The PDK used here is IHP SG13G2 with a modified .lib file: the timing, capacitance and power values were changed, while the .lef, .gds and wire RC files are unchanged. All results below are for the modified .lib, and differ from what the original PDK gives.

===== src/rtl/game_pkg.sv =====
// rtl/game_pkg.sv - shared state encoding, count width and default game parameters
package game_pkg;

  localparam int COUNT_W        = 5;
  localparam int DEF_ROUNDS     = 10;
  localparam int DEF_GAP_CYCLES = 3;

  typedef enum logic [2:0] {
    ST_IDLE  = 3'd0,
    ST_CLR   = 3'd1,
    ST_GEN   = 3'd2,
    ST_SHOW  = 3'd3,
    ST_INPUT = 3'd4,
    ST_SCORE = 3'd5,
    ST_GAP   = 3'd6,
    ST_DONE  = 3'd7
  } state_t;

endpackage


===== src/rtl/cycle_timer.sv =====
// rtl/cycle_timer.sv - loadable down-counter with enable and zero flag
module cycle_timer #(
  parameter int WIDTH = 4
) (
  input  logic             clk_1,
  input  logic             rst,
  input  logic             load,
  input  logic             en,
  input  logic [WIDTH-1:0] load_value,
  output logic             zero
);

  logic [WIDTH-1:0] count_q;
  logic [WIDTH-1:0] count_d;

  always_comb begin
    count_d = count_q;
    if (load) begin
      count_d = load_value;
    end else if (en && (count_q != '0)) begin
      count_d = count_q - 1'b1;
    end
  end

  always_ff @(posedge clk_1 or negedge rst) begin
    if (!rst) begin
      count_q <= '0;
    end else begin
      count_q <= count_d;
    end
  end

  assign zero = (count_q == '0);

endmodule


===== src/rtl/round_controller.sv =====
// rtl/round_controller.sv - game round sequencer; ROUND_TIMEOUT_EN adds an input-window timeout
module round_controller
  import game_pkg::*;
#(
  parameter int ROUNDS         = DEF_ROUNDS,
  parameter int GAP_CYCLES     = DEF_GAP_CYCLES,
  parameter int LRST_CYCLES    = 2,
  parameter int TIMEOUT_CYCLES = 1000
) (
  input  logic               clk_1,
  input  logic               rst,
  input  logic               start,
  input  logic               level_valid,
  input  logic               gen_done,
  input  logic               print_done,
  input  logic               input_done,
  input  logic               round_win,
  output logic               sub_rst_n,
  output logic               gen_en,
  output logic               print_en,
  output logic               input_en,
  output logic [COUNT_W-1:0] round_count,
  output logic [COUNT_W-1:0] answer_count,
  output logic               game_over,
  output logic               round_timeout
);

  localparam logic [3:0] LRST_LOAD = 4'(LRST_CYCLES - 1);
  localparam logic [3:0] GAP_LOAD  = 4'(GAP_CYCLES - 1);

  state_t             state_q, state_d;
  logic [COUNT_W-1:0] round_q, round_d;
  logic [COUNT_W-1:0] answer_q, answer_d;
  logic               win_q, win_d;
  logic               ph_load, ph_en, ph_zero;
  logic [3:0]         ph_load_value;
  logic               timeout_expired;

  // One timer paces both the CLR hold and the GAP idle; it is loaded on entry.
  cycle_timer #(.WIDTH(4)) u_phase_timer (
    .clk_1      (clk_1),
    .rst        (rst),
    .load       (ph_load),
    .en         (ph_en),
    .load_value (ph_load_value),
    .zero       (ph_zero)
  );

`ifdef ROUND_TIMEOUT_EN
  localparam int TO_W = ($clog2(TIMEOUT_CYCLES) > 10) ? $clog2(TIMEOUT_CYCLES) : 10;
  localparam logic [TO_W-1:0] TO_LOAD = TO_W'(TIMEOUT_CYCLES - 1);
  logic to_zero;

  cycle_timer #(.WIDTH(TO_W)) u_timeout_timer (
    .clk_1      (clk_1),
    .rst        (rst),
    .load       ((state_q == ST_SHOW) && print_done),
    .en         (state_q == ST_INPUT),
    .load_value (TO_LOAD),
    .zero       (to_zero)
  );

  assign timeout_expired = (state_q == ST_INPUT) && to_zero;
  assign round_timeout   = timeout_expired && !input_done;
`else
  assign timeout_expired = 1'b0;
  assign round_timeout   = 1'b0;
`endif

  always_comb begin
    state_d  = state_q;
    round_d  = round_q;
    answer_d = answer_q;
    win_d    = win_q;
    case (state_q)
      ST_IDLE: begin
        if (start && level_valid) begin
          round_d  = '0;
          answer_d = '0;
          state_d  = ST_CLR;
        end
      end
      ST_CLR:   if (ph_zero)    state_d = ST_GEN;
      ST_GEN:   if (gen_done)   state_d = ST_SHOW;
      ST_SHOW:  if (print_done) state_d = ST_INPUT;
      ST_INPUT: begin
        // input_done wins over a timeout landing in the same cycle
        if (input_done) begin
          win_d   = round_win;
          state_d = ST_SCORE;
        end else if (timeout_expired) begin
          win_d   = 1'b0;
          state_d = ST_SCORE;
        end
      end
      ST_SCORE: begin
        round_d  = round_q + 1'b1;
        answer_d = answer_q + COUNT_W'(win_q);
        state_d  = (round_d == COUNT_W'(ROUNDS)) ? ST_DONE : ST_GAP;
      end
      ST_GAP:   if (ph_zero) state_d = ST_CLR;
      ST_DONE: begin
        if (start) begin
          round_d  = '0;
          answer_d = '0;
          state_d  = ST_CLR;
        end
      end
      default:  state_d = ST_IDLE;
    endcase

    ph_load       = ((state_d == ST_CLR) || (state_d == ST_GAP)) && (state_d != state_q);
    ph_load_value = (state_d == ST_GAP) ? GAP_LOAD : LRST_LOAD;
    ph_en         = (state_q == ST_CLR) || (state_q == ST_GAP);
  end

  always_ff @(posedge clk_1 or negedge rst) begin
    if (!rst) begin
      state_q  <= ST_IDLE;
      round_q  <= '0;
      answer_q <= '0;
      win_q    <= 1'b0;
    end else begin
      state_q  <= state_d;
      round_q  <= round_d;
      answer_q <= answer_d;
      win_q    <= win_d;
    end
  end

  // The loop reset is also held low while the controller itself is in reset.
  assign sub_rst_n    = rst && (state_q != ST_CLR);
  assign gen_en       = (state_q == ST_GEN);
  assign print_en     = (state_q == ST_SHOW);
  assign input_en     = (state_q == ST_INPUT);
  assign game_over    = (state_q == ST_DONE);
  assign round_count  = round_q;
  assign answer_count = answer_q;

endmodule

===== config.mk =====
export PLATFORM = ihp-sg13g2
export DESIGN_NAME = round_controller
export DESIGN_NICKNAME = d
export VERILOG_FILES = /design/src/rtl/game_pkg.sv /design/src/rtl/cycle_timer.sv /design/src/rtl/round_controller.sv
export SDC_FILE = /design/constraint.sdc
export NUM_CORES = 1
export LEC_CHECK = 0
export ABC_CLOCK_PERIOD_IN_PS = 1100
export CAP_MARGIN = 20
export CORE_MARGIN = 20
export CORE_UTILIZATION = 56
export CTS_CLUSTER_DIAMETER = 100
export DETAILED_ROUTE_END_ITERATION = 16
export DONT_BUFFER_PORTS = 1
export GPL_TIMING_DRIVEN = 0
export LIB_FILES = /design/modified/sg13g2_stdcell_typ_1p20V_25C.lib
export PLACE_DENSITY_LB_ADDON = 0.12
export SLEW_MARGIN = 20
export SYNTH_ARGS = -nofsm -noshare
export SYNTH_HDL_FRONTEND = slang
export SYNTH_SLANG_ARGS = --single-unit

===== constraint.sdc =====
create_clock -name clk_1 -period 1.1 [get_ports clk_1]
set_input_delay 0.11 -clock clk_1 [delete_from_list [all_inputs] [get_ports clk_1]]
set_output_delay 0.11 -clock clk_1 [all_outputs]
set_load 0.02 [all_outputs]

===== ihp-sg13g2_excerpts/config.mk =====
# Excerpt of ihp-sg13g2/config.mk
# A value set with ?= is a default, which the design's own settings replace.
export DONT_USE_CELLS += \
sg13g2_lgcp_1 \
sg13g2_sighold \
sg13g2_slgcp_1 \
sg13g2_dfrbp_2
export MIN_ROUTING_LAYER    ?= Metal2
export MAX_ROUTING_LAYER    ?= Metal5

===== ihp-sg13g2_excerpts/tech.lef =====
# Excerpt of ihp-sg13g2/lef/sg13g2_tech.lef
LAYER Metal2
  TYPE ROUTING ;
  DIRECTION VERTICAL ;
  PITCH 0.48 ;
  WIDTH 0.20 ;
END Metal2
LAYER Metal3
  TYPE ROUTING ;
  DIRECTION HORIZONTAL ;
  PITCH 0.42 ;
  WIDTH 0.20 ;
END Metal3
LAYER Metal4
  TYPE ROUTING ;
  DIRECTION VERTICAL ;
  PITCH 0.48 ;
  WIDTH 0.20 ;
END Metal4
LAYER Metal5
  TYPE ROUTING ;
  DIRECTION HORIZONTAL ;
  PITCH 0.42 ;
  WIDTH 0.20 ;
END Metal5
# Excerpt of ihp-sg13g2/lef/sg13g2_stdcell.lef
SITE CoreSite
  CLASS CORE ;
  SIZE 0.48 BY 3.78 ;
END CoreSite

===== ihp-sg13g2_excerpts/setRC.tcl =====
# Excerpt of ihp-sg13g2/setRC.tcl
# Resistance in kohm and capacitance in pF, per um of wire. Final timing uses extracted values instead.
set_layer_rc -layer Metal2 -resistance 2.53519E-03 -capacitance 1.69121E-04
set_layer_rc -layer Metal3 -resistance 1.54329E-03 -capacitance 1.82832E-04
set_layer_rc -layer Metal4 -resistance 6.31424E-04 -capacitance 1.66454E-04
set_layer_rc -layer Metal5 -resistance 6.84051E-04 -capacitance 8.57431E-05
set_wire_rc -signal -resistance 2.07259E-03 -capacitance 1.73072E-04
set_wire_rc -clock -resistance 2.48603E-03 -capacitance 1.44812E-04

===== ihp-sg13g2_excerpts/modified/cells.lib =====
/* modified .lib (not the original values) */
/* Excerpt of the modified library that the flow read. It holds, for a selection of cell families,
   the type with the most total area after synthesis (run 1). It also covers part of the worst setup
   path after layout (run 1). Delay tables are given for some arcs of that path, cut to the rows and
   columns near its slews and loads. Of an arc's conditions, only those that set its delay on the
   path are kept. The other tables are samples, cut to their first index points. Everything else is
   left out. */
/* /design/modified/sg13g2_stdcell_typ_1p20V_25C.lib (modified) */
library (sg13g2_stdcell_typ_1p20V_25C) {
  delay_model : table_lookup;
  capacitive_load_unit (1,pf);
  leakage_power_unit : "1pW";
  time_unit : "1ns";
  voltage_unit : "1V";
  nom_voltage : 1.2;
  power_lut_template (POWER_7x7ds1) {
    variable_1 : input_transition_time;
    variable_2 : total_output_net_capacitance;
  }
  lu_table_template (TIMING_DELAY_7x7ds1) {
    variable_1 : input_net_transition;
    variable_2 : total_output_net_capacitance;
  }
  power_lut_template (passive_POWER_7x1ds1) {
    variable_1 : input_transition_time;
  }
  cell (sg13g2_a21oi_1) {
    area : 9.072;
    cell_leakage_power : 111.043;
    pin (Y) {
      direction : "output";
      function : "!((A1*A2)+B1)";
      max_capacitance : 0.3;
      internal_power () {
        related_pin : "B1";
        rise_power (POWER_7x7ds1) {
          index_1 ("0.0186, 0.0966, 0.174");
          index_2 ("0.001, 0.0234");
          values ( \
            "0.00246935, 0.00296204", \
            "0.0024039, 0.00268801", \
            "0.00257347, 0.00260372" \
          );
        }
      }
    }
    pin (A1) {
      direction : "input";
      capacitance : 0.00313448;
      rise_capacitance : 0.00310536;
      fall_capacitance : 0.0031636;
    }
    pin (A2) {
      direction : "input";
      capacitance : 0.00317147;
      rise_capacitance : 0.00321965;
      fall_capacitance : 0.00312329;
    }
    pin (B1) {
      direction : "input";
      capacitance : 0.00299342;
      rise_capacitance : 0.00306675;
      fall_capacitance : 0.0029201;
    }
  }
  cell (sg13g2_a221oi_1) {
    area : 14.5152;
    pin (Y) {
      direction : "output";
      function : "!((A1*A2)+(B1*B2)+C1)";
      max_capacitance : 0.3;
      timing () {
        related_pin : "A2";
        timing_sense : negative_unate;
        timing_type : combinational;
        when : "(A1 * B1 * !B2 * !C1)";
        cell_rise (TIMING_DELAY_7x7ds1) {
          index_1 ("0.0186, 0.0966, 0.174");
          index_2 ("0.001, 0.0234");
          values ( \
            "0.148276, 0.397849", \
            "0.18611, 0.437254", \
            "0.211812, 0.466527" \
          );
        }
      }
    }
    pin (A1) {
      direction : "input";
      capacitance : 0.00308521;
      rise_capacitance : 0.0030589;
      fall_capacitance : 0.00311152;
    }
    pin (A2) {
      direction : "input";
      capacitance : 0.00312257;
      rise_capacitance : 0.00317279;
      fall_capacitance : 0.00307236;
    }
    pin (B1) {
      direction : "input";
      capacitance : 0.00304151;
      rise_capacitance : 0.00303286;
      fall_capacitance : 0.00305016;
    }
    pin (B2) {
      direction : "input";
      capacitance : 0.00314141;
      rise_capacitance : 0.00320866;
      fall_capacitance : 0.00307418;
    }
    pin (C1) {
      direction : "input";
      capacitance : 0.00297014;
      rise_capacitance : 0.0030507;
      fall_capacitance : 0.00288957;
    }
  }
  cell (sg13g2_and2_1) {
    area : 9.072;
    cell_leakage_power : 101.831;
    pin (X) {
      direction : "output";
      function : "(A*B)";
      max_capacitance : 0.3;
      timing () {
        related_pin : "A";
        timing_sense : positive_unate;
        timing_type : combinational;
        cell_rise (TIMING_DELAY_7x7ds1) {
          index_1 ("0.0186, 0.0966");
          index_2 ("0.001, 0.0234, 0.039");
          values ( \
            "0.0616567, 0.125626, 0.16627", \
            "0.0915931, 0.156468, 0.197041" \
          );
        }
      }
    }
    pin (A) {
      direction : "input";
      capacitance : 0.00239001;
      rise_capacitance : 0.00239171;
      fall_capacitance : 0.0023883;
    }
    pin (B) {
      direction : "input";
      capacitance : 0.00238395;
      rise_capacitance : 0.00243413;
      fall_capacitance : 0.00233378;
    }
  }
  cell (sg13g2_buf_16) {
    area : 45.36;
    pin (X) {
      direction : "output";
      function : "A";
      max_capacitance : 4.8;
      timing () {
        related_pin : "A";
        timing_sense : positive_unate;
        timing_type : combinational;
        cell_rise (TIMING_DELAY_7x7ds1) {
          index_1 ("0.0186, 0.0966");
          index_2 ("0.001, 0.3744, 0.624");
          values ( \
            "0.0671635, 0.15593, 0.208804", \
            "0.112332, 0.202531, 0.255293" \
          );
        }
      }
    }
    pin (A) {
      direction : "input";
      capacitance : 0.0211419;
      rise_capacitance : 0.0214964;
      fall_capacitance : 0.0207874;
    }
  }
  cell (sg13g2_buf_4) {
    area : 14.5152;
    cell_leakage_power : 266.51;
    pin (X) {
      direction : "output";
      function : "A";
      max_capacitance : 1.2;
    }
    pin (A) {
      direction : "input";
      capacitance : 0.00459067;
      rise_capacitance : 0.00478541;
      fall_capacitance : 0.00439594;
    }
  }
  cell (sg13g2_dfrbpq_1) {
    area : 48.9888;
    cell_leakage_power : 490.095;
    pin (Q) {
      direction : "output";
      function : "IQ";
      max_capacitance : 0.3;
    }
    pin (CLK) {
      direction : "input";
      capacitance : 0.00362828;
      rise_capacitance : 0.00388985;
      fall_capacitance : 0.00332312;
      internal_power () {
        rise_power (passive_POWER_7x1ds1) {
          index_1 ("0.0186, 0.0966");
          values ( \
            "0.00773276, 0.00746235" \
          );
        }
      }
    }
    pin (D) {
      direction : "input";
      capacitance : 0.0018597;
      rise_capacitance : 0.00184648;
      fall_capacitance : 0.00187293;
    }
    pin (RESET_B) {
      direction : "input";
      capacitance : 0.00666352;
      rise_capacitance : 0.00667653;
      fall_capacitance : 0.00665268;
    }
    ff (IQ,IQN) {
      clear : "RESET_B'";
      clocked_on : "CLK";
      next_state : "D";
    }
  }
  cell (sg13g2_dfrbpq_2) {
    area : 50.8032;
    pin (Q) {
      direction : "output";
      function : "IQ";
      max_capacitance : 0.6;
      timing () {
        related_pin : "CLK";
        timing_sense : non_unate;
        timing_type : rising_edge;
        cell_rise (TIMING_DELAY_7x7ds1) {
          index_1 ("0.0186, 0.0966");
          index_2 ("0.001, 0.0468, 0.078");
          values ( \
            "0.139008, 0.198573, 0.234727", \
            "0.170173, 0.229732, 0.265858" \
          );
        }
      }
    }
    pin (CLK) {
      direction : "input";
      capacitance : 0.00364057;
      rise_capacitance : 0.00390258;
      fall_capacitance : 0.00333488;
    }
    pin (D) {
      direction : "input";
      capacitance : 0.0018645;
      rise_capacitance : 0.00185146;
      fall_capacitance : 0.00187754;
    }
    pin (RESET_B) {
      direction : "input";
      capacitance : 0.00672124;
      rise_capacitance : 0.00673481;
      fall_capacitance : 0.00670994;
    }
    ff (IQ,IQN) {
      clear : "RESET_B'";
      clocked_on : "CLK";
      next_state : "D";
    }
  }
  cell (sg13g2_inv_1) {
    area : 5.4432;
    cell_leakage_power : 52.2927;
    pin (Y) {
      direction : "output";
      function : "!(A)";
      max_capacitance : 0.3;
      timing () {
        related_pin : "A";
        timing_sense : negative_unate;
        timing_type : combinational;
        cell_rise (TIMING_DELAY_7x7ds1) {
          index_1 ("0.0186, 0.0966, 0.174");
          index_2 ("0.001, 0.0234, 0.039");
          values ( \
            "0.0228268, 0.0942356, 0.142232", \
            "0.0442151, 0.141391, 0.1913", \
            "0.0548998, 0.178743, 0.234473" \
          );
        }
      }
    }
    pin (A) {
      direction : "input";
      capacitance : 0.00249468;
      rise_capacitance : 0.0025397;
      fall_capacitance : 0.00244967;
    }
  }
  cell (sg13g2_mux2_1) {
    area : 18.144;
    cell_leakage_power : 204.461;
    pin (X) {
      direction : "output";
      function : "(!S*A0)+(S*A1)";
      max_capacitance : 0.3;
      timing () {
        related_pin : "A0";
        timing_sense : positive_unate;
        timing_type : combinational;
        cell_rise (TIMING_DELAY_7x7ds1) {
          index_1 ("0.0186, 0.0966, 0.174");
          index_2 ("0.001, 0.0234");
          values ( \
            "0.0699862, 0.132546", \
            "0.101446, 0.1643", \
            "0.122854, 0.1865" \
          );
        }
      }
    }
    pin (A0) {
      direction : "input";
      capacitance : 0.0035313;
      rise_capacitance : 0.00358522;
      fall_capacitance : 0.00347736;
    }
    pin (A1) {
      direction : "input";
      capacitance : 0.00366345;
      rise_capacitance : 0.00371716;
      fall_capacitance : 0.00360975;
    }
    pin (S) {
      direction : "input";
      capacitance : 0.00641389;
      rise_capacitance : 0.00647267;
      fall_capacitance : 0.00635512;
    }
  }
  cell (sg13g2_nand2_1) {
    area : 7.2576;
    cell_leakage_power : 73.9335;
    pin (Y) {
      direction : "output";
      function : "!(A*B)";
      max_capacitance : 0.3;
    }
    pin (A) {
      direction : "input";
      capacitance : 0.00291479;
      rise_capacitance : 0.00295692;
      fall_capacitance : 0.00287266;
    }
    pin (B) {
      direction : "input";
      capacitance : 0.0030079;
      rise_capacitance : 0.00312699;
      fall_capacitance : 0.0028888;
    }
  }
  cell (sg13g2_nand3b_1) {
    area : 12.7008;
    pin (Y) {
      direction : "output";
      function : "!(!A_N*B*C)";
      max_capacitance : 0.3;
      timing () {
        related_pin : "B";
        timing_sense : negative_unate;
        timing_type : combinational;
        cell_rise (TIMING_DELAY_7x7ds1) {
          index_1 ("0.0186, 0.0966, 0.174");
          index_2 ("0.001, 0.0234");
          values ( \
            "0.0390964, 0.124949", \
            "0.0764298, 0.183059", \
            "0.0968658, 0.22983" \
          );
        }
        cell_fall (TIMING_DELAY_7x7ds1) {
          index_1 ("0.0186, 0.0966");
          index_2 ("0.001, 0.0234");
          values ( \
            "0.0753502, 0.257843", \
            "0.108577, 0.302758" \
          );
        }
      }
    }
    pin (A_N) {
      direction : "input";
      capacitance : 0.00224479;
      rise_capacitance : 0.00227505;
      fall_capacitance : 0.00221452;
    }
    pin (B) {
      direction : "input";
      capacitance : 0.00300282;
      rise_capacitance : 0.00310958;
      fall_capacitance : 0.00289605;
    }
    pin (C) {
      direction : "input";
      capacitance : 0.00301974;
      rise_capacitance : 0.00314226;
      fall_capacitance : 0.00289722;
    }
  }
  cell (sg13g2_nor2_1) {
    area : 7.2576;
    cell_leakage_power : 49.7541;
    pin (Y) {
      direction : "output";
      function : "!(A+B)";
      max_capacitance : 0.3;
      timing () {
        related_pin : "A";
        timing_sense : negative_unate;
        timing_type : combinational;
        cell_rise (TIMING_DELAY_7x7ds1) {
          index_1 ("0.0186, 0.0966");
          index_2 ("0.001, 0.0234");
          values ( \
            "0.0423674, 0.174646", \
            "0.0662667, 0.20608" \
          );
        }
      }
    }
    pin (A) {
      direction : "input";
      capacitance : 0.00334475;
      rise_capacitance : 0.0033134;
      fall_capacitance : 0.0033761;
    }
    pin (B) {
      direction : "input";
      capacitance : 0.00321097;
      rise_capacitance : 0.00329205;
      fall_capacitance : 0.00312987;
    }
  }
  cell (sg13g2_o21ai_1) {
    area : 9.072;
    cell_leakage_power : 140.57;
    pin (Y) {
      direction : "output";
      function : "!((A1+A2)*B1)";
      max_capacitance : 0.3;
      timing () {
        related_pin : "A1";
        timing_sense : negative_unate;
        timing_type : combinational;
        cell_rise (TIMING_DELAY_7x7ds1) {
          index_1 ("0.0186, 0.0966, 0.174");
          index_2 ("0.001, 0.0234, 0.039");
          values ( \
            "0.0661731, 0.221391, 0.327674", \
            "0.0943948, 0.253472, 0.360035", \
            "0.112745, 0.280927, 0.387881" \
          );
        }
      }
      internal_power () {
        related_pin : "B1";
        rise_power (POWER_7x7ds1) {
          index_1 ("0.0186, 0.0966, 0.174");
          index_2 ("0.001, 0.0234, 0.039");
          values ( \
            "0.00134639, 0.00175468, 0.00174862", \
            "0.00122446, 0.00156704, 0.00159802", \
            "0.00134234, 0.00145203, 0.00156044" \
          );
        }
      }
    }
    pin (A1) {
      direction : "input";
      capacitance : 0.00428187;
      rise_capacitance : 0.00439951;
      fall_capacitance : 0.00416423;
    }
    pin (A2) {
      direction : "input";
      capacitance : 0.00424256;
      rise_capacitance : 0.00447998;
      fall_capacitance : 0.00400515;
    }
    pin (B1) {
      direction : "input";
      capacitance : 0.00407623;
      rise_capacitance : 0.00419052;
      fall_capacitance : 0.00396194;
    }
  }
  cell (sg13g2_or2_2) {
    area : 10.8864;
    cell_leakage_power : 183.25;
    pin (X) {
      direction : "output";
      function : "(A+B)";
      max_capacitance : 0.6;
      timing () {
        related_pin : "A";
        timing_sense : positive_unate;
        timing_type : combinational;
        cell_rise (TIMING_DELAY_7x7ds1) {
          index_1 ("0.0186, 0.0966, 0.174");
          index_2 ("0.001, 0.0468, 0.078");
          values ( \
            "0.0585881, 0.121605, 0.16002", \
            "0.0951474, 0.15884, 0.197241", \
            "0.120122, 0.1857, 0.224037" \
          );
        }
      }
    }
    pin (A) {
      direction : "input";
      capacitance : 0.00216136;
      rise_capacitance : 0.00215105;
      fall_capacitance : 0.00217168;
    }
    pin (B) {
      direction : "input";
      capacitance : 0.00200959;
      rise_capacitance : 0.00205571;
      fall_capacitance : 0.00196347;
    }
  }
  cell (sg13g2_tielo) {
    area : 7.2576;
    cell_leakage_power : 30.081;
    pin (L_LO) {
      direction : "output";
      function : "0";
    }
  }
  cell (sg13g2_xor2_1) {
    area : 14.5152;
    cell_leakage_power : 199.602;
    pin (X) {
      direction : "output";
      function : "(A^B)";
      max_capacitance : 0.3;
      timing () {
        related_pin : "A";
        timing_sense : non_unate;
        timing_type : combinational;
        cell_rise (TIMING_DELAY_7x7ds1) {
          index_1 ("0.0186, 0.0966, 0.174");
          index_2 ("0.001, 0.0234, 0.039");
          values ( \
            "0.0786931, 0.255494, 0.376584", \
            "0.117035, 0.299848, 0.421332", \
            "0.140499, 0.337184, 0.459686" \
          );
        }
      }
    }
    pin (A) {
      direction : "input";
      capacitance : 0.00683687;
      rise_capacitance : 0.00691824;
      fall_capacitance : 0.00675549;
    }
    pin (B) {
      direction : "input";
      capacitance : 0.00611138;
      rise_capacitance : 0.00620796;
      fall_capacitance : 0.0060148;
    }
  }
}

The following results are with the modified .lib, not the original.
=== Use of the excerpt's cells after synthesis (run 1) ===
{| class="wikitable"
|+ Instances and area
! cell !! count !! area of all instances (µm²)
|-
| dfrbpq_1 || 18 || 881.8
|-
| o21ai_1 || 18 || 163.3
|-
| a21oi_1 || 16 || 145.2
|-
| nand2_1 || 15 || 108.9
|-
| nor2_1 || 15 || 108.9
|-
| inv_1 || 11 || 59.9
|-
| or2_2 || 4 || 43.5
|-
| nand3b_1 || 3 || 38.1
|-
| and2_1 || 4 || 36.3
|-
| mux2_1 || 2 || 36.3
|-
| a221oi_1 || 2 || 29.0
|-
| buf_4 || 2 || 29.0
|-
| xor2_1 || 1 || 14.5
|-
| tielo || 1 || 7.3
|-
| other types (16) || 46 || 491.6
|-
| total || 158 || 2193.5
|}

=== Worst setup path after layout (run 1), arc by arc ===
Extracted parasitics: loads include the wires, and delays are computed at the effective capacitance, not at the whole load.

* Path kind: flip-flop to flip-flop
* Launch clock arrival: 0.2592 ns

{| class="wikitable"
|+ Arcs
! cell !! pins !! edge in and out !! input wire delay (ns) !! slew at the input (ns) !! fanout !! output load (pF) !! arc delay (ns)
|-
| dfrbpq_2 || CLK -> Q || rise -> rise || 0.0000 || 0.0935 || 2 || 0.0159 || 0.1882
|-
| buf_8 || A -> X || rise -> rise || 0.0001 || 0.0375 || 2 || 0.0341 || 0.0934
|-
| buf_16 || A -> X || rise -> rise || 0.0009 || 0.0362 || 8 || 0.0390 || 0.0863
|-
| nand3b_1 || B -> Y || rise -> fall || 0.0004 || 0.0288 || 1 || 0.0039 || 0.1034
|-
| a21o_1 || A1 -> X || fall -> fall || 0.0000 || 0.0824 || 3 || 0.0120 || 0.1850
|-
| nand3b_1 || B -> Y || fall -> rise || 0.0000 || 0.0658 || 2 || 0.0080 || 0.0924
|-
| nand3_1 || A -> Y || rise -> fall || 0.0000 || 0.0834 || 1 || 0.0062 || 0.1328
|-
| a21o_1 || A1 -> X || fall -> fall || 0.0001 || 0.1104 || 1 || 0.0042 || 0.1686
|-
| a221oi_1 || A2 -> Y || fall -> rise || 0.0000 || 0.0387 || 1 || 0.0032 || 0.1829
|}

* Arrival time: 1.4940 ns
* Required time: 1.2283 ns
* Setup slack: -0.2657 ns

The following results are with the modified .lib, not the original.
==> results of run 1 <==
[through the flow]
step	setup TNS, ns	instances	utilization, %	hold WS, ns
after detailed placement	-8.85	164	63.9	0.199
after global routing	-4.07	197	78.2	0.0897
final	-2.81	197	78.2	0.101
after CTS	-2.06	188	74.1	0.000298
after floorplan	-0.0722	158	-	0.191
after global placement	-2.15	158	62.7	0.199
[report_power, final]
group	internal (W)	total, W	switching, W
logic	0.000848	0.00182	0.000974
clock network	0.0000849	0.000254	0.000169
registers	0.000886	0.00119	0.000301
total	0.00182	0.00326	0.00144
[layer usage]
metal,up-vias,global-route usage [%],share of wire [%]
Metal1,633,-,-
Metal2,557,16.7,54
Metal3,56,8.10,38
Metal4,2,0.503,7.8
Metal5,-,0,0.52
[path summary, 6_finish.rpt]
path,startpoint,endpoint,slack [ns],cells past startpoint
max in group asynchronous,rst,answer_count[4],0.06,3
worst min register to register,u_phase_timer.count_q[3],u_phase_timer.count_q[3],0.29,2
worst max-delay path,state_q[2],u_phase_timer.count_q[1],-0.27,8
min in group asynchronous,rst,round_count[4],0.54,1
worst max register to register,state_q[2],u_phase_timer.count_q[1],-0.27,8
worst min-delay path,print_done,state_q[2],0.10,4
[cell families after synthesis]
group | synth area share, %
AOI/OAI and AO/OA | 19.7
xor gates and xnor gates | 0.662
buffers and inverters | 6.45
DFF | 40.2
muxes | 1.65
other | 0.331
and+or+nand+nor | 31.0
[flip-flops by register name, summed over array words and instances (netlist names)]
signal and count:
answer_count 5, win_q 1, state_q 3, round_count 5
u_phase_timer.count_q 4
[area by class of cell]
| type | instances | area, um2 | share of cell area [%] |
|---|---|---|---|
| Buffer | 6 | 83.5 | 3.02 |
| Sequential cell | 18 | 889 | 32.1 |
| Clock buffer | 7 | 63.5 | 2.30 |
| Multi-Input combinational cell | 121 | 1240 | 44.9 |
| Inverter | 12 | 68.9 | 2.49 |
| Timing Repair Buffer | 32 | 412 | 14.9 |
| Tie cell | 1 | 7.26 | 0.262 |
[cell usage after synthesis, drive strengths merged]
master  count
xor2        1
a21oi      16
nand2      17
a21o        4
or2         7
tielo       1
a221oi      2
nand3      10
buf         6
nand3b      3
nor2       16
nor3        2
dfrbpq     18
nand2b     10
nor4        3
mux2        2
and3        1
and2        4
nand4       1
inv        12
o21ai      18
a22oi       4
[worst max-delay path: stages (launching register included)]
cell      delay (ns)
dfrbpq_2        0.19
buf_8           0.09
buf_16          0.09
nand3b_1        0.10
a21o_1          0.19
nand3b_1        0.09
nand3_1         0.13
a21o_1          0.17
a221oi_1        0.18
[timing repair]
item / 4_1_cts / 5_1_grt
endpoints found under the hold margin: 19 / 1
pin swaps: 19 / 7
hold buffers: 2 / 1
setup buffers: 15 / 6
gates resized for setup: 27 / 16
setup endpoints to repair: 23 / 29
==> run summary, run 1 <==
CTS Buf Count: 5
Vias in the first global route: 1105
Drt first pass iters: 4
Core ar.: 0.00354 mm2
Routability cong.: 0.481
Crit end category: flip-flop
Wirelength per Cell: 24.5 um
Synth top area share: 40.2%
Hold crit path type: primary input to flip-flop
Pwr Total: 0.00326 W
Worst setup margin: -0.266 ns
Routed wl Metal3: 1830 um
Fill cells: 151
Slew margin rel.: 89.0%
Leak: 50.3 nW
Final Cell Area: 0.00277 mm2
Deepest clock path buffer count: 2
Hpwl dp: 3130 um
Dpl ws: -0.721 ns
# diodes: 0
Mapped Cells: 158
Max_cap viols: 0
Metal2 wire length: 2600 um
Clock Skew: 0.0223 ns
DIE AREA: 0.0105 mm2
Largest cells by area after synthesis: dfrbpq_1, o21ai_1, a21oi_1
Site Rows: 15
Placed Area: 0.00226 mm2
Fin crit period: 1.37 ns
Dominant cell type by area after synthesis: dfrbpq_1
H-tree depth: 2
Worst-Skew Late Latency: 0.26 ns
Setup violations, final: 19
Via density: 6.34
CP arrival: 1.49 ns
IO Pins: 24
Clock Pin Slew Worst Setup and Hold Paths: 0.09 ns
Final #Nets: 205
CP max FO: 8
Crit start category: flip-flop
Clock sink total: 18
Via count: 1248
N_taps: 0
Drt drc: 0
Antenna violations before repair: 0
Measured slew at the worst slew-check pin: 0.276 ns
VDD IR-drop max: 14400 uV
Synthesized area: 0.00219 mm2
Initial Utilization: 62.0%
P&R area growth vs syn: 26.1%
Failing checks: negative setup slack
Root Driver: buf_2
GRT overflow: 0
Metal4 WL: 376 um
TritonCTS clock tree: built
First-pass GRT wire length: 7030 um
Commonest cells after routing, fill and taps aside: buf_1, o21ai_1, dfrbpq_1, buf_2
Status: complete, but fails checks
Synth warn: 1
IO buf count: 0
Fin crit share: 124%
PD cells: 1180 mW/mm2
Synth unique cells: 30
Mean Syn Cell Area: 13.9 um2
Total track usage: 6.02%
Max-fanout violation count: 0
Worst Path Required: 1.23 ns
Initial DRC Count: 90
RSZ-0062 raised after global routing: yes
Total Routed Length: 4830 um
Pin count of the biggest net entering global routing: 19
FMAX: 732 MHz
Die X-Extent: 103 um
Share of cells above drive strength 1: 28.4%
Critical path type: flip-flop to flip-flop
Hold violation count in the final report: 0
Flops & latches, synth: 18
Syn_nets: 166
Sequential-to-total area share from yosys stat: 40.2%
Antenna viol nets, final: 0
Fin. max-slew vios: 0
Die Span Y: 103 um
(Power assumes the default switching activity.)
==> run 2: changes to the inputs <==
--- a/config.mk
+++ b/config.mk
@@ -7,9 +7,9 @@
 export LEC_CHECK = 0
 export ABC_CLOCK_PERIOD_IN_PS = 1100
 export CAP_MARGIN = 20
-export CORE_MARGIN = 20
 export CORE_UTILIZATION = 56
 export CTS_CLUSTER_DIAMETER = 100
+export CTS_CLUSTER_SIZE = 8
 export DETAILED_ROUTE_END_ITERATION = 16
 export DONT_BUFFER_PORTS = 1
 export GPL_TIMING_DRIVEN = 0
The following results are with the modified .lib, not the original.
==> run 2 against run 1 <==
Net effect: the run still ends with negative setup slack unresolved; sequential share of layout area down 1.0 points; non-clock buffer count up 8; clock-buffer cell count unchanged; clock power up 3%; die area down 9.5%; critical endpoint unchanged; largest cell class unchanged.
==> run summary, run 2 (same netlist as run 1, synthesis figures left out) <==
Root Driver: buf_2
Hpwl dp: 3090 um
Fin crit share: 130%
Commonest cells after routing, fill and taps aside: buf_1, o21ai_1, dfrbpq_1, buf_2, nand2_1
PD cells: 1180 mW/mm2
CP arrival: 1.56 ns
Wirelength per Cell: 24.0 um
Most common cell after layout, fill and taps aside: buf_1
Max_cap viols: 0
Critical Path Slowest Stage Cell: dfrbpq_2
Clock Skew: 0.0255 ns
GRT overflow: 0
Clock sink total: 18
Site Rows: 16
Area of the multi-input gates: 0.00126 mm2
Die Span Y: 97.6 um
Slew margin rel.: 86.1%
Pwr Total: 0.00339 W
Clock Pin Slew Worst Setup and Hold Paths: 0.10 ns
Metal2 wire length: 2790 um
P&R area growth vs syn: 30.3%
VDD IR-drop max: 12500 uV
IO buf count: 0
Fill cells: 153
Worst setup margin: -0.333 ns
First-pass GRT wire length: 7530 um
Fin crit period: 1.43 ns
Register Area: 889 um2
Fin. max-slew vios: 0
Hold violation count in the final report: 0
Routed wl Metal3: 1790 um
Initial Utilization: 58.6%
TritonCTS clock tree: built
Routability cong.: 0.467
Fin Hold WS: 0.0829 ns
Crit end category: flip-flop
Deepest clock path buffer count: 2
Total track usage: 7.37%
N_taps: 0
FMAX: 698 MHz
H-tree depth: 2
Metal4 WL: 332 um
Die X-Extent: 97.6 um
# diodes: 0
Total Routed Length: 4920 um
Leak: 55.8 nW
Measured slew at the worst slew-check pin: 0.348 ns
CP cell instances: buf_8 -> buf_16 -> or2_1 -> buf_2 -> buf_1 -> buf_1 -> a21o_1 -> nand3_1 -> and2_2 -> a221oi_1
Critical path type: flip-flop to flip-flop
Core ar.: 0.00374 mm2
Via count: 1316
Worst-Skew Late Latency: 0.27 ns
Via density: 6.42
CP peak stage delay: 0.20 ns
CP max FO: 5
CP most frequent cell: buf_1
Drt drc: 0
CTS Buf Count: 5
Crit start category: flip-flop
Antenna violations before repair: 0
Initial DRC Count: 130
Failing checks: negative setup slack
Hold crit path type: primary input to flip-flop
Setup violations, final: 20
Status: complete, but fails checks
Share of cells above drive strength 1: 29.8%
IO Pins: 24
DIE AREA: 0.00952 mm2
Max-fanout violation count: 0
Final #Nets: 213
Vias in the first global route: 1178
RSZ-0062 raised after global routing: yes
Pin count of the biggest net entering global routing: 19
Drt first pass iters: 4
Worst Path Required: 1.23 ns
Antenna viol nets, final: 0
## run 2: through the flow
stage / setup TNS, ns / cells / area, um2 / utilization [%] / setup WS [ns]
6_report: -3.52 / 205 / 2860 / 76.3 / -0.333
3_3_place_gp: -2.19 / 158 / 2220 / 59.2 / -0.247
5_1_grt: -4.96 / 205 / 2860 / 76.3 / -0.443
2_1_floorplan: -0.0722 / 158 / 2220 / - / -0.0634
4_1_cts: -2.70 / 194 / 2680 / 71.7 / -0.263
3_5_place_dp: -9.02 / 164 / 2260 / 60.4 / -0.721
## run 2: metal layers
metal / track usage (%) / share of wire (%) / up-vias
Metal4: 0 / 6.8 / 0
Metal3: 9.68 / 36 / 75
Metal2: 21.4 / 57 / 593
Metal5: 0 / 0 / -
Metal1: - / - / 648
## run 2: final timing paths
kind,start,end,slack [ns],depth (start not counted)
hold reg to reg,u_phase_timer.count_q[3],u_phase_timer.count_q[3],0.29,2
hold / removal,print_done,state_q[2],0.08,4
setup / recovery,state_q[1],u_phase_timer.count_q[1],-0.33,10
min in group asynchronous,rst,round_count[4],0.48,1
max in group asynchronous,rst,round_count[2],0.21,2
setup reg to reg,state_q[1],u_phase_timer.count_q[1],-0.33,10
## run 2: timing repair
item | CTS | global route
endpoints found under the hold margin | 19 | 0
hold buffers | 3 | 0
pin swaps | 20 | 13
setup endpoints to repair | 23 | 22
gates resized for setup | 32 | 17
setup buffers | 20 | 9
## run 2: power breakdown
| group | total [W] | internal (W) | switching, W |
|---|---|---|---|
| Combinational | 0.00194 | 0.000907 | 0.00103 |
| Clock | 0.000261 | 0.0000849 | 0.000176 |
| Sequential | 0.00119 | 0.000886 | 0.000302 |
## run 2: worst max-delay path, delay by kind of cell (launching register included)
family | cells | cell delay [ns]
flops | 1 | 0.20
simple gates | 3 | 0.34
buf+inv | 5 | 0.43
compound gates | 2 | 0.32
## run 2: cell type report
class                   instances  share of cell area [%]
flip-flops and latches         18                    31.1
repair buffers                 40                    17.0
tie cells                       1                   0.254
multi-input cells             121                    44.1
inverters                      12                    2.41
clock buffers                   7                    2.22
plain buffers                   6                    2.92
